--- src/rtl/inst_fetch_queue.sv ---
// rtl/inst_fetch_queue.sv - single-outstanding instruction fetch with decode FIFO
//
// Takes the next instruction address from the program counter, issues one
// request at a time to instruction memory, and queues returned {pc, inst}
// pairs for decode. A flush discards the queue and any response in flight.
//
// Ports:
//   clk, reset               clock (rising edge), asynchronous active-high reset
//   pc_addr/pc_valid/pc_ready next address from the PC; PC advances on valid&&ready
//   imem_req/imem_addr        memory request and its address
//   imem_gnt                  memory accepted the request
//   imem_rvalid/imem_rdata    memory response
//   flush                     redirect: drop queue and in-flight response
//   dec_valid/dec_inst/dec_pc head entry presented to decode
//   dec_ready                 decode consumes the head entry
//
// Parameter DEPTH: FIFO entries, power of two, >= 2.
// Build option FETCH_BYPASS_EN: a response arriving while the queue is empty
// is presented to decode in the same cycle and is not queued if consumed.

module inst_fetch_queue #(
  parameter int DEPTH = 4
) (
  input  logic        clk,
  input  logic        reset,
  input  logic [31:0] pc_addr,
  input  logic        pc_valid,
  output logic        pc_ready,
  output logic        imem_req,
  output logic [31:0] imem_addr,
  input  logic        imem_gnt,
  input  logic        imem_rvalid,
  input  logic [31:0] imem_rdata,
  input  logic        flush,
  output logic        dec_valid,
  output logic [31:0] dec_inst,
  output logic [31:0] dec_pc,
  input  logic        dec_ready
);

  localparam int          AW       = (DEPTH > 1) ? $clog2(DEPTH) : 1;
  localparam logic [AW:0] FULL_CNT = (AW + 1)'(DEPTH);

  typedef enum logic [1:0] {
    IDLE = 2'd0,
    WAIT = 2'd1,
    DROP = 2'd2
  } state_t;

  state_t        state;
  state_t        state_nxt;
  logic [31:0]   req_pc;
  logic [31:0]   fifo_pc   [DEPTH];
  logic [31:0]   fifo_inst [DEPTH];
  logic [AW-1:0] wr_ptr;
  logic [AW-1:0] rd_ptr;
  logic [AW:0]   count;

  logic fifo_empty;
  logic fifo_full;
  logic rsp_take;
  logic bypass_vld;
  logic push;
  logic pop;

  assign fifo_empty = (count == '0);
  assign fifo_full  = (count == FULL_CNT);

  // Issue only with room for the answer, so a response can always be queued.
  assign imem_req  = (state == IDLE) && pc_valid && !fifo_full && !flush && !reset;
  assign imem_addr = reset ? 32'h0 : pc_addr;
  assign pc_ready  = imem_req && imem_gnt;

  // A response is kept only if it belongs to a live (non-flushed) request.
  assign rsp_take = (state == WAIT) && imem_rvalid && !flush;

`ifdef FETCH_BYPASS_EN
  assign bypass_vld = rsp_take && fifo_empty && !reset;
`else
  assign bypass_vld = 1'b0;
`endif

  assign dec_valid = !reset && (!fifo_empty || bypass_vld);

  always_comb begin
    dec_pc   = 32'h0;
    dec_inst = 32'h0;
    if (dec_valid) begin
      if (!fifo_empty) begin
        dec_pc   = fifo_pc[rd_ptr];
        dec_inst = fifo_inst[rd_ptr];
      end else begin
        dec_pc   = req_pc;
        dec_inst = imem_rdata;
      end
    end
  end

  // A bypassed response that decode takes immediately never enters the FIFO.
  assign push = rsp_take && !(bypass_vld && dec_ready);
  assign pop  = !fifo_empty && dec_ready && !flush;

  always_comb begin
    state_nxt = state;
    case (state)
      IDLE: if (imem_req && imem_gnt) state_nxt = WAIT;
      WAIT: begin
        if (imem_rvalid) state_nxt = IDLE;
        else if (flush)  state_nxt = DROP;
      end
      DROP: if (imem_rvalid) state_nxt = IDLE;
      default: state_nxt = IDLE;
    endcase
  end

  always_ff @(posedge clk or posedge reset) begin
    if (reset) begin
      state  <= IDLE;
      req_pc <= 32'h0;
    end else begin
      state <= state_nxt;
      if (pc_ready) req_pc <= pc_addr;
    end
  end

  always_ff @(posedge clk or posedge reset) begin
    if (reset) begin
      wr_ptr <= '0;
      rd_ptr <= '0;
      count  <= '0;
    end else if (flush) begin
      wr_ptr <= '0;
      rd_ptr <= '0;
      count  <= '0;
    end else begin
      if (push) wr_ptr <= wr_ptr + 1'b1;
      if (pop)  rd_ptr <= rd_ptr + 1'b1;
      case ({push, pop})
        2'b10:   count <= count + 1'b1;
        2'b01:   count <= count - 1'b1;
        default: count <= count;
      endcase
    end
  end

  // Storage carries no reset; entries are only read while counted valid.
  always_ff @(posedge clk) begin
    if (push) begin
      fifo_pc[wr_ptr]   <= req_pc;
      fifo_inst[wr_ptr] <= imem_rdata;
    end
  end

endmodule

--- config.mk ---
export PLATFORM = ihp-sg13g2
export DESIGN_NAME = inst_fetch_queue
export DESIGN_NICKNAME = d
export VERILOG_FILES = /design/src/rtl/inst_fetch_queue.sv
export SDC_FILE = /design/constraint.sdc
export NUM_CORES = 1
export LEC_CHECK = 0
export BUFFER_PORTS_ARGS = -buffer_cell sg13g2_buf_2
export CORE_AREA = 24 24 246 249
export CTS_CLUSTER_DIAMETER = 100
export DETAILED_ROUTE_END_ITERATION = 6
export DIE_AREA = 0 0 270 273
export GPL_ROUTABILITY_DRIVEN = 0
export PLACE_DENSITY = 0.73
export SYNTH_ARGS = -nofsm -noshare
export SYNTH_HDL_FRONTEND = slang
export SYNTH_SLANG_ARGS = --single-unit
export TNS_END_PERCENT = 10
--- constraint.sdc ---
create_clock -name clk -period 4.1 [get_ports clk]
set_input_delay 0.615 -clock clk [delete_from_list [all_inputs] [get_ports clk]]
set_output_delay 0.615 -clock clk [all_outputs]
set_load 0.05 [all_outputs]
==> impl_metrics.toml, run 1 <==
[power]
switching_power_mw = 1.16
cellLeakagePower_nw = 1390
peakVddDrop_mv = 4.71
power_density_nw_per_um2 = 248
seqPwrFrac_pct = 59.7
p_int_mw = 6.21
combPwrFrac_pct = 7.3
p_clk_share_pct = 33.0
p_sw_share_pct = 15.8

[critical_path]
critical-path-slowest-cell = "buf_1"
criticalPathCategory = "reg -> out"
cp_cell_sequence = "buf_1 -> buf_1 -> mux4_1 -> and2_1 -> buf_2"
cp_max_fo = 8
arrival_ns = 2.02
end_kind = "output pin"
cp.required_ns = 3.48
slowest_delay_ns = 0.44
startpoint_type = "flop"
crit_top_cell = "buf_1"

[run_status]
status = "finished, final reports clean"

[synth]
yosysSeqAreaShare_pct = 58.5
avgSynthCellArea_um2 = 28.9
yosys_most_used_dff = "dfrbpq_1"
yosysWarnings = 1
synth_top_cells_by_area = "dfrbpq_1, mux2_1, mux4_1"
syn_inst = 860
yosysTopAreaCellShare_pct = 58.5
synth.cells.most_frequent = "dfrbpq_1, mux2_1, and2_1, mux4_1, nor2b_1"
synth_top_cell_by_area = "dfrbpq_1"
synth.distinct_cells = 28
syn_area_um2 = 24900
ys_seq_elements = 297
synth_most_common_cell = "dfrbpq_1"

[clock_tree]
htreeDepth = 3
cts_buffer_depth = 3
postCtsSetupRepairBufs = 0
clock_latency_ns = 0.30
cts_tree = "built"
cts_sinks = 297
cts_hold_buf = 0
clk_pin_slew_ns = 0.02
cts_inserted_buffers = 47
cts-root-buf = "buf_8"
postCtsResizedCells = 0

[final_layout]
drive_above_1_share_pct = 16.8
nets = 1424
syn2layout_area_growth_pct = 19.3
final_util_pct = 61.1
diodes = 0

[route]
drc = 0
vias = 7642
wl_um = 42500
avgRoutedWirePerCell_um = 31.4
drtIter0Drc = 263
drt-pass1-iter-count = 6
viasPerCell = 5.64
ant_nets = 0

[hold_path]
min_path_type = "reg -> reg"

[sta]
max-slew-margin-rel_pct = 81.4
tns_ns = 0
period_minus_slack_ns = 2.64
rsz0062_at_grt = "no"
worstMarginPinSlew_ns = 0.467
clock_skew_ns = 0.00626
fin_crit_sh_pct = 64.3
finalSetupViolCount = 0
max_freq_mhz = 379
finalMaxSlewViolations = 0
hold_violations = 0
fanout_violations = 0

[global_routing]
grt_use_total_pct = 7.49
grt_antenna_before_repair = 0
grt_pass1_wl_um = 63800
grt.overflow.total = 0
grt_max_degree = 9
grt_pass1_vias = 8693

[floorplanning]
die_width_um = 270
start_util_pct = 51.2
io_pins = 170
die_h_um = 273
tapCellCount = 0
row_count = 58
die-area_um2 = 73700
core-area_um2 = 48600

[placement]
dpl.hpwl_um = 32500
numPortBuffers = 169

[job]
cap_violations = 0
final timing paths:
kind | from | to | slack (ns) | cells after the start
max | rd_ptr[0] | dec_pc[30] | 1.46 | 5
min | fifo_pc[2][25] | fifo_pc[2][25] | 0.31 | 1
max reg2reg | state[0] | fifo_inst[2][8] | 2.13 | 7
min reg2reg | fifo_pc[2][25] | fifo_pc[2][25] | 0.31 | 1
max in group asynchronous | reset | req_pc[18] | 2.32 | 6
min in group asynchronous | reset | req_pc[25] | 1.20 | 4
state kept, by name (all words and copies together) (netlist names):
| name | cells |
|---|---|
| fifo_inst | 128 |
| count | 3 |
| rd_ptr | 2 |
| state | 2 |
| wr_ptr | 2 |
| req_pc | 32 |
| fifo_pc | 128 |
layout make-up:
class                      count  area, um2
fill                        2289      18900
sequential                   297      14500
multi-input combinational    495       9040
timing repair buffer         251       2140
clock buffer                  50       2070
tie                          256       1860
inverter                       5       27.2
clock inverter                 1       5.44
per-layer routing:
metal | wire length [um] | GRT usage, %
Metal5 | 0 | 0
Metal3 | 18900 | 12.1
Metal2 | 23500 | 18.5
Metal4 | 144 | 0
through the flow:
stage	hold WS, ns	area [um2]	power [mW]	setup WS, ns	std cells
6_report	0.314	29700	7.37	1.46	1355
5_1_grt	0.322	29700	7.57	1.30	1355
4_1_cts	0.317	29700	7.40	1.39	1355
3_5_place_dp	0.309	27600	4.97	1.66	1304
3_3_place_gp	0.308	27600	4.96	1.71	1304
2_1_floorplan	0.299	26700	4.81	2.17	1115
worst max-delay path, delay by kind of cell, from the launching register on:
family                 cells  cell delay, ns
muxes                      1            0.36
and+or+nand+nor            1            0.10
buffers and inverters      3            0.92
DFF                        1            0.34
cell usage in the layout, fill, tap and decap left out, drive strengths merged:
cell type    n
a21o         2
a21oi        3
and2        64
and3         1
buf        301
dfrbpq     297
inv          6
mux2       288
mux4        64
nand2        2
nand2b       4
nand3        3
nand3b       3
nand4        1
nor2        11
nor2b       35
nor3         5
nor4         3
tiehi      256
xnor2        4
xor2         2
cells by family (layout without fill, tap and decap cells):
kind of cell / after synthesis / count (layout) / synth area share [%]
AOI/OAI and AO/OA: 5 / 5 / 0.211
xor gates and xnor gates: 6 / 6 / 0.350
buffers and inverters: 67 / 307 / 5.18
DFF: 297 / 297 / 58.5
muxes: 352 / 352 / 30.8
other: 1 / 256 / 0.0292
and+or+nand+nor: 132 / 132 / 4.95
power groups by stage:
stage / Clock [mW] / Combinational [mW] / Sequential [mW]
2_1_floorplan: 0 / 0.430 / 4.38
3_3_place_gp: 0 / 0.528 / 4.43
3_5_place_dp: 0 / 0.534 / 4.43
4_1_cts: 2.46 / 0.540 / 4.40
5_1_grt: 2.56 / 0.580 / 4.42
6_report: 2.44 / 0.536 / 4.40
Power figures use the tool's default switching activity.
==> inputs of run 2 (changes only) <==
Settings changed: PLACE_DENSITY 0.73 to 0.76.
Clock period 4.1 ns to 2.2 ns, I/O delays scaled along.
==> run 2 against run 1 <==
Compared with the run above: register-to-register slack worse by 1.5 ns; setup slack worse by 1.2 ns; utilization up 0.49 points; critical endpoint is now dec_inst[16]; largest cell class unchanged.
==> impl_metrics.toml, run 2 (synthesis gave the netlist of run 1 again) <==
[power]
switching_power_mw = 2.18
peakVddDrop_mv = 8.48
combPwrFrac_pct = 7.3
p_sw_share_pct = 15.8
power_density_nw_per_um2 = 459
cellLeakagePower_nw = 1380
p_int_mw = 11.6
seqPwrFrac_pct = 59.6
p_clk_share_pct = 33.1

[global_routing]
grtUsagemetal2_pct = 18.9
grt-busiest-layer = "Metal2"
metal4_usage_pct = 0
grt.overflow.total = 0
grt_pass1_vias = 8712
grt_antenna_before_repair = 0
grt_pass1_wl_um = 64900
grt_use_total_pct = 7.63
grt_max_degree = 9
grt_use_metal3_pct = 12.3

[sta]
clock_skew_ns = 0.00879
finalMaxSlewViolations = 0
hold_violations = 0
worstMarginPinSlew_ns = 0.331
tns_ns = 0
rsz0062_at_grt = "no"
max_freq_mhz = 525
fin_crit_sh_pct = 86.5
max-slew-margin-rel_pct = 86.8
period_minus_slack_ns = 1.90
fanout_violations = 0
finalSetupViolCount = 0

[critical_path]
criticalPathCategory = "reg -> out"
end_kind = "output pin"
cp_max_fo = 8
cp.required_ns = 1.87
startpoint_type = "flop"
arrival_ns = 1.57

[placement]
numPortBuffers = 169
dpl_cell_area_um2 = 27800
dpl.hpwl_um = 32900
dp.cells = 1323

[clock_tree]
cts_inserted_buffers = 47
cts_sinks = 297
postCtsResizedCells = 0
clock_latency_ns = 0.30
htreeDepth = 3
cts-root-buf = "buf_8"
cts_tree = "built"
cts_buffer_depth = 3
postCtsSetupRepairBufs = 0
clk_pin_slew_ns = 0.02
cts_hold_buf = 0

[route]
wirelength_metal2_um = 23600
metal3_wirelength_um = 19200
route.metal4.wl_um = 219
vias = 7687
wl_um = 43000
avgRoutedWirePerCell_um = 31.3
drt-pass1-iter-count = 4
ant_nets = 0
viasPerCell = 5.59
drc = 0
drtIter0Drc = 296

[final_layout]
stdcell_count = 1374
diodes = 0
reg_top3 = "fifo_inst x128, fifo_pc x128, req_pc x32"
final_area_um2 = 29900
n_fill_cell = 2273
drive_above_1_share_pct = 18.6
final_common_cell = "dfrbpq_1"
nets = 1443
mostFrequentLayoutCells = "dfrbpq_1, mux2_1, tiehi"
syn2layout_area_growth_pct = 20.3

[job]
cap_violations = 0

[run_status]
status = "finished, final reports clean"

[floorplanning]
die-area_um2 = 73700
row_count = 58
die_width_um = 270
tapCellCount = 0
core-area_um2 = 48600
io_pins = 170
die_h_um = 273
start_util_pct = 51.2

[hold_path]
min_path_type = "in -> reg"
## run 2: area by class of cell
| cell class | count | area, um2 | area share (%) |
|---|---|---|---|
| sequential | 297 | 14500 | 48.6 |
| tie | 256 | 1860 | 6.21 |
| clock inverter | 1 | 5.44 | 0.0182 |
| clock buffer | 50 | 2070 | 6.92 |
| inverter | 5 | 27.2 | 0.0909 |
| timing repair buffer | 270 | 2380 | 7.94 |
| multi-input combinational | 495 | 9040 | 30.2 |
## run 2: routing by layer
layer	part of all wire, %	vias up
Metal1	-	4205
Metal2	55	3440
Metal3	45	42
Metal4	0.51	0
Metal5	0	-
## run 2: worst paths after layout
check                         startpoint       endpoint  slack (ns)  depth (start not counted)
setup reg to reg                state[1]     req_pc[23]        0.67                          6
hold / removal               imem_rvalid       state[1]        0.18                          2
hold reg to reg            fifo_pc[2][2]  fifo_pc[2][2]        0.31                          1
setup / recovery               rd_ptr[0]   dec_inst[16]        0.30                          4
max in group asynchronous          reset     req_pc[17]        0.90                          6
min in group asynchronous          reset       count[0]        0.91                          4
## run 2: power groups by stage
| stage | registers [mW] | logic (mW) | clock network, mW |
|---|---|---|---|
| floorplan | 8.16 | 0.801 | 0 |
| global placement | 8.24 | 0.992 | 0 |
| detailed placement | 8.25 | 1.00 | 0 |
| CTS | 8.20 | 1.01 | 4.60 |
| global route | 8.24 | 1.09 | 4.79 |
| finish | 8.19 | 1.01 | 4.55 |
## run 2: worst max-delay path, stage by stage (launching register included)
cell and delay (ns):
dfrbpq_1 0.36, buf_1 0.35, mux4_1 0.31, and2_1 0.10, buf_2 0.14
## run 2: per-stage QoR
stage	hold slack [ns]	power [mW]	util [%]	setup WS [ns]
2_1_floorplan	0.299	8.96	-	0.701
3_3_place_gp	0.308	9.23	57.3	0.509
3_5_place_dp	0.310	9.25	57.3	0.473
4_1_cts	0.156	13.8	61.6	0.220
5_1_grt	0.154	14.1	61.6	0.171
6_report	0.182	13.7	61.6	0.296
==> inputs of run 3 (changes only) <==
Settings changed: SETUP_SLACK_MARGIN set to 0.3.
==> run 3 against run 2 <==
Compared with the run above: combinational power barely moved; power barely moved; critical path depth rose by 1; non-clock buffer count did not move; sequential power barely moved; largest cell class unchanged; final cell count did not move; clock skew barely moved; setup slack improved by 0.13 ns; first-iteration DRC count fell by 6.8%; utilization barely moved; sequential share of layout area barely moved; largest power group unchanged; highest routed layer unchanged.
==> impl_metrics.toml, run 3 (synthesis gave the netlist of run 1 again) <==
[global_routing]
grt_max_degree = 9
grt_pass1_wl_um = 64900
grt_antenna_before_repair = 0
grt_pass1_vias = 8712
grt.overflow.total = 0
grt_use_total_pct = 7.63

[critical_path]
cpLargestDelayFamily = "buffers and inverters"
r2r_start = "state[1]"
worstReg2RegEnd = "req_pc[23]"
slowest_delay_ns = 0.30
cp_num_buf_inv = 3
end_kind = "output pin"
cp_cell_sequence = "buf_8 -> buf_2 -> mux4_1 -> and2_1 -> buf_2"
startpoint = "rd_ptr[0]"
critical-path-slowest-cell = "mux4_1"
startpoint_type = "flop"
cp_max_fo = 8
arrival_ns = 1.45
cp.required_ns = 1.87
criticalPathCategory = "reg -> out"
r2r_cells = 6
cp-endpoint = "dec_pc[18]"
crit_top_cell = "buf_2"
cp_num_cells = 5
ff2ff_setup_slack_ns = 0.68

[clock_tree]
cts_inserted_buffers = 47
clk_pin_slew_ns = 0.03
cts_hold_buf = 0
postCtsSetupRepairBufs = 0
htreeDepth = 3
cts-root-buf = "buf_8"
cts_sinks = 297
cts_tree = "built"
cts_buffer_depth = 3
clock_latency_ns = 0.30

[run_status]
status = "finished, final reports clean"

[sta]
finalSetupViolCount = 0
fin_crit_sh_pct = 80.8
finalMaxSlewViolations = 0
tns_ns = 0
rsz0062_at_grt = "yes"
hold_violations = 0
worstMarginPinSlew_ns = 0.312
max-slew-margin-rel_pct = 87.6
hold-worst-slack_ns = 0.181
clock_skew_ns = 0.00834
fanout_violations = 0
period_minus_slack_ns = 1.78
max_freq_mhz = 563

[route]
vias = 7681
drc = 0
wl_um = 43000
avgRoutedWirePerCell_um = 31.3
ant_nets = 0
drt-pass1-iter-count = 4
viasPerCell = 5.59
drtIter0Drc = 276

[power]
power_density_nw_per_um2 = 459
peakVddDrop_mv = 8.48
cellLeakagePower_nw = 1380

[floorplanning]
tapCellCount = 0
start_util_pct = 51.2
die_width_um = 270
die_h_um = 273
io_pins = 170
row_count = 58
die-area_um2 = 73700
core-area_um2 = 48600

[placement]
numPortBuffers = 169
dpl.hpwl_um = 32900

[final_layout]
final_common_cell = "dfrbpq_1"
syn2layout_area_growth_pct = 20.3
diodes = 0
n_fill_cell = 2273
nets = 1443
drive_above_1_share_pct = 19.1
final_util_pct = 61.6
mostFrequentLayoutCells = "dfrbpq_1, mux2_1, tiehi"
reg_top3 = "fifo_inst x128, fifo_pc x128, req_pc x32"

[hold_path]
min_path_type = "in -> reg"
hold_path_startpoint = "imem_rvalid"

[job]
cap_violations = 0
-- run 3: changes by cell type in the layout (fill, tap and decap cells not counted) --
| cell | before | now |
|---|---|---|
| dfrbpq_1 | 297 | 295 |
| dfrbpq_2 | 0 | 2 |
| buf_2 | 195 | 199 |
| nor3_1 | 2 | 1 |
| buf_1 | 70 | 66 |
| nor3_2 | 3 | 4 |
-- run 3: power breakdown --
group          switching (mW)  internal, mW  total [mW]
Clock                    1.55          3.00        4.55
Sequential              0.232          7.96        8.19
Combinational           0.396         0.610        1.01
-- run 3: layer usage --
layer	up-vias	routed length [um]	track usage [%]
Metal4	0	136	0
Metal3	27	19200	12.3
Metal5	-	0	0
Metal1	4208	-	-
Metal2	3446	23700	18.9
-- run 3: final cells by class --
class	instances	area [um2]	share of cell area [%]
multi-input cells	495	9040	30.2
repair buffers	270	2380	7.96
flip-flops and latches	297	14600	48.6
clock inverters	1	5.44	0.0182
inverters	5	27.2	0.0909
clock buffers	50	2070	6.92
tie cells	256	1860	6.20
-- run 3: timing repair --
| item | CTS | global route |
|---|---|---|
| resized for setup | 2 | 5 |
| endpoints found under the hold margin | 0 | 0 |
| setup endpoints to repair | 31 | 36 |
-- run 3: worst min-delay path by stage --
| stage | endpoint | cells after the start |
|---|---|---|
| 3_5_place_dp | fifo_pc[0][2] | 1 |
| 6_report | state[1] | 2 |
| 4_1_cts | state[1] | 2 |
| 2_1_floorplan | fifo_inst[1][0] | 1 |
| 3_3_place_gp | fifo_inst[2][6] | 1 |
| 5_1_grt | state[1] | 2 |
-- run 3: per-stage QoR --
step / area, um2 / total power [mW] / cells / setup WS [ns]
2_1_floorplan: 26700 / 8.96 / 1115 / 0.701
3_3_place_gp: 27800 / 9.23 / 1323 / 0.509
3_5_place_dp: 27800 / 9.25 / 1323 / 0.473
4_1_cts: 29900 / 13.8 / 1374 / 0.302
5_1_grt: 29900 / 14.1 / 1374 / 0.283
6_report: 29900 / 13.7 / 1374 / 0.423
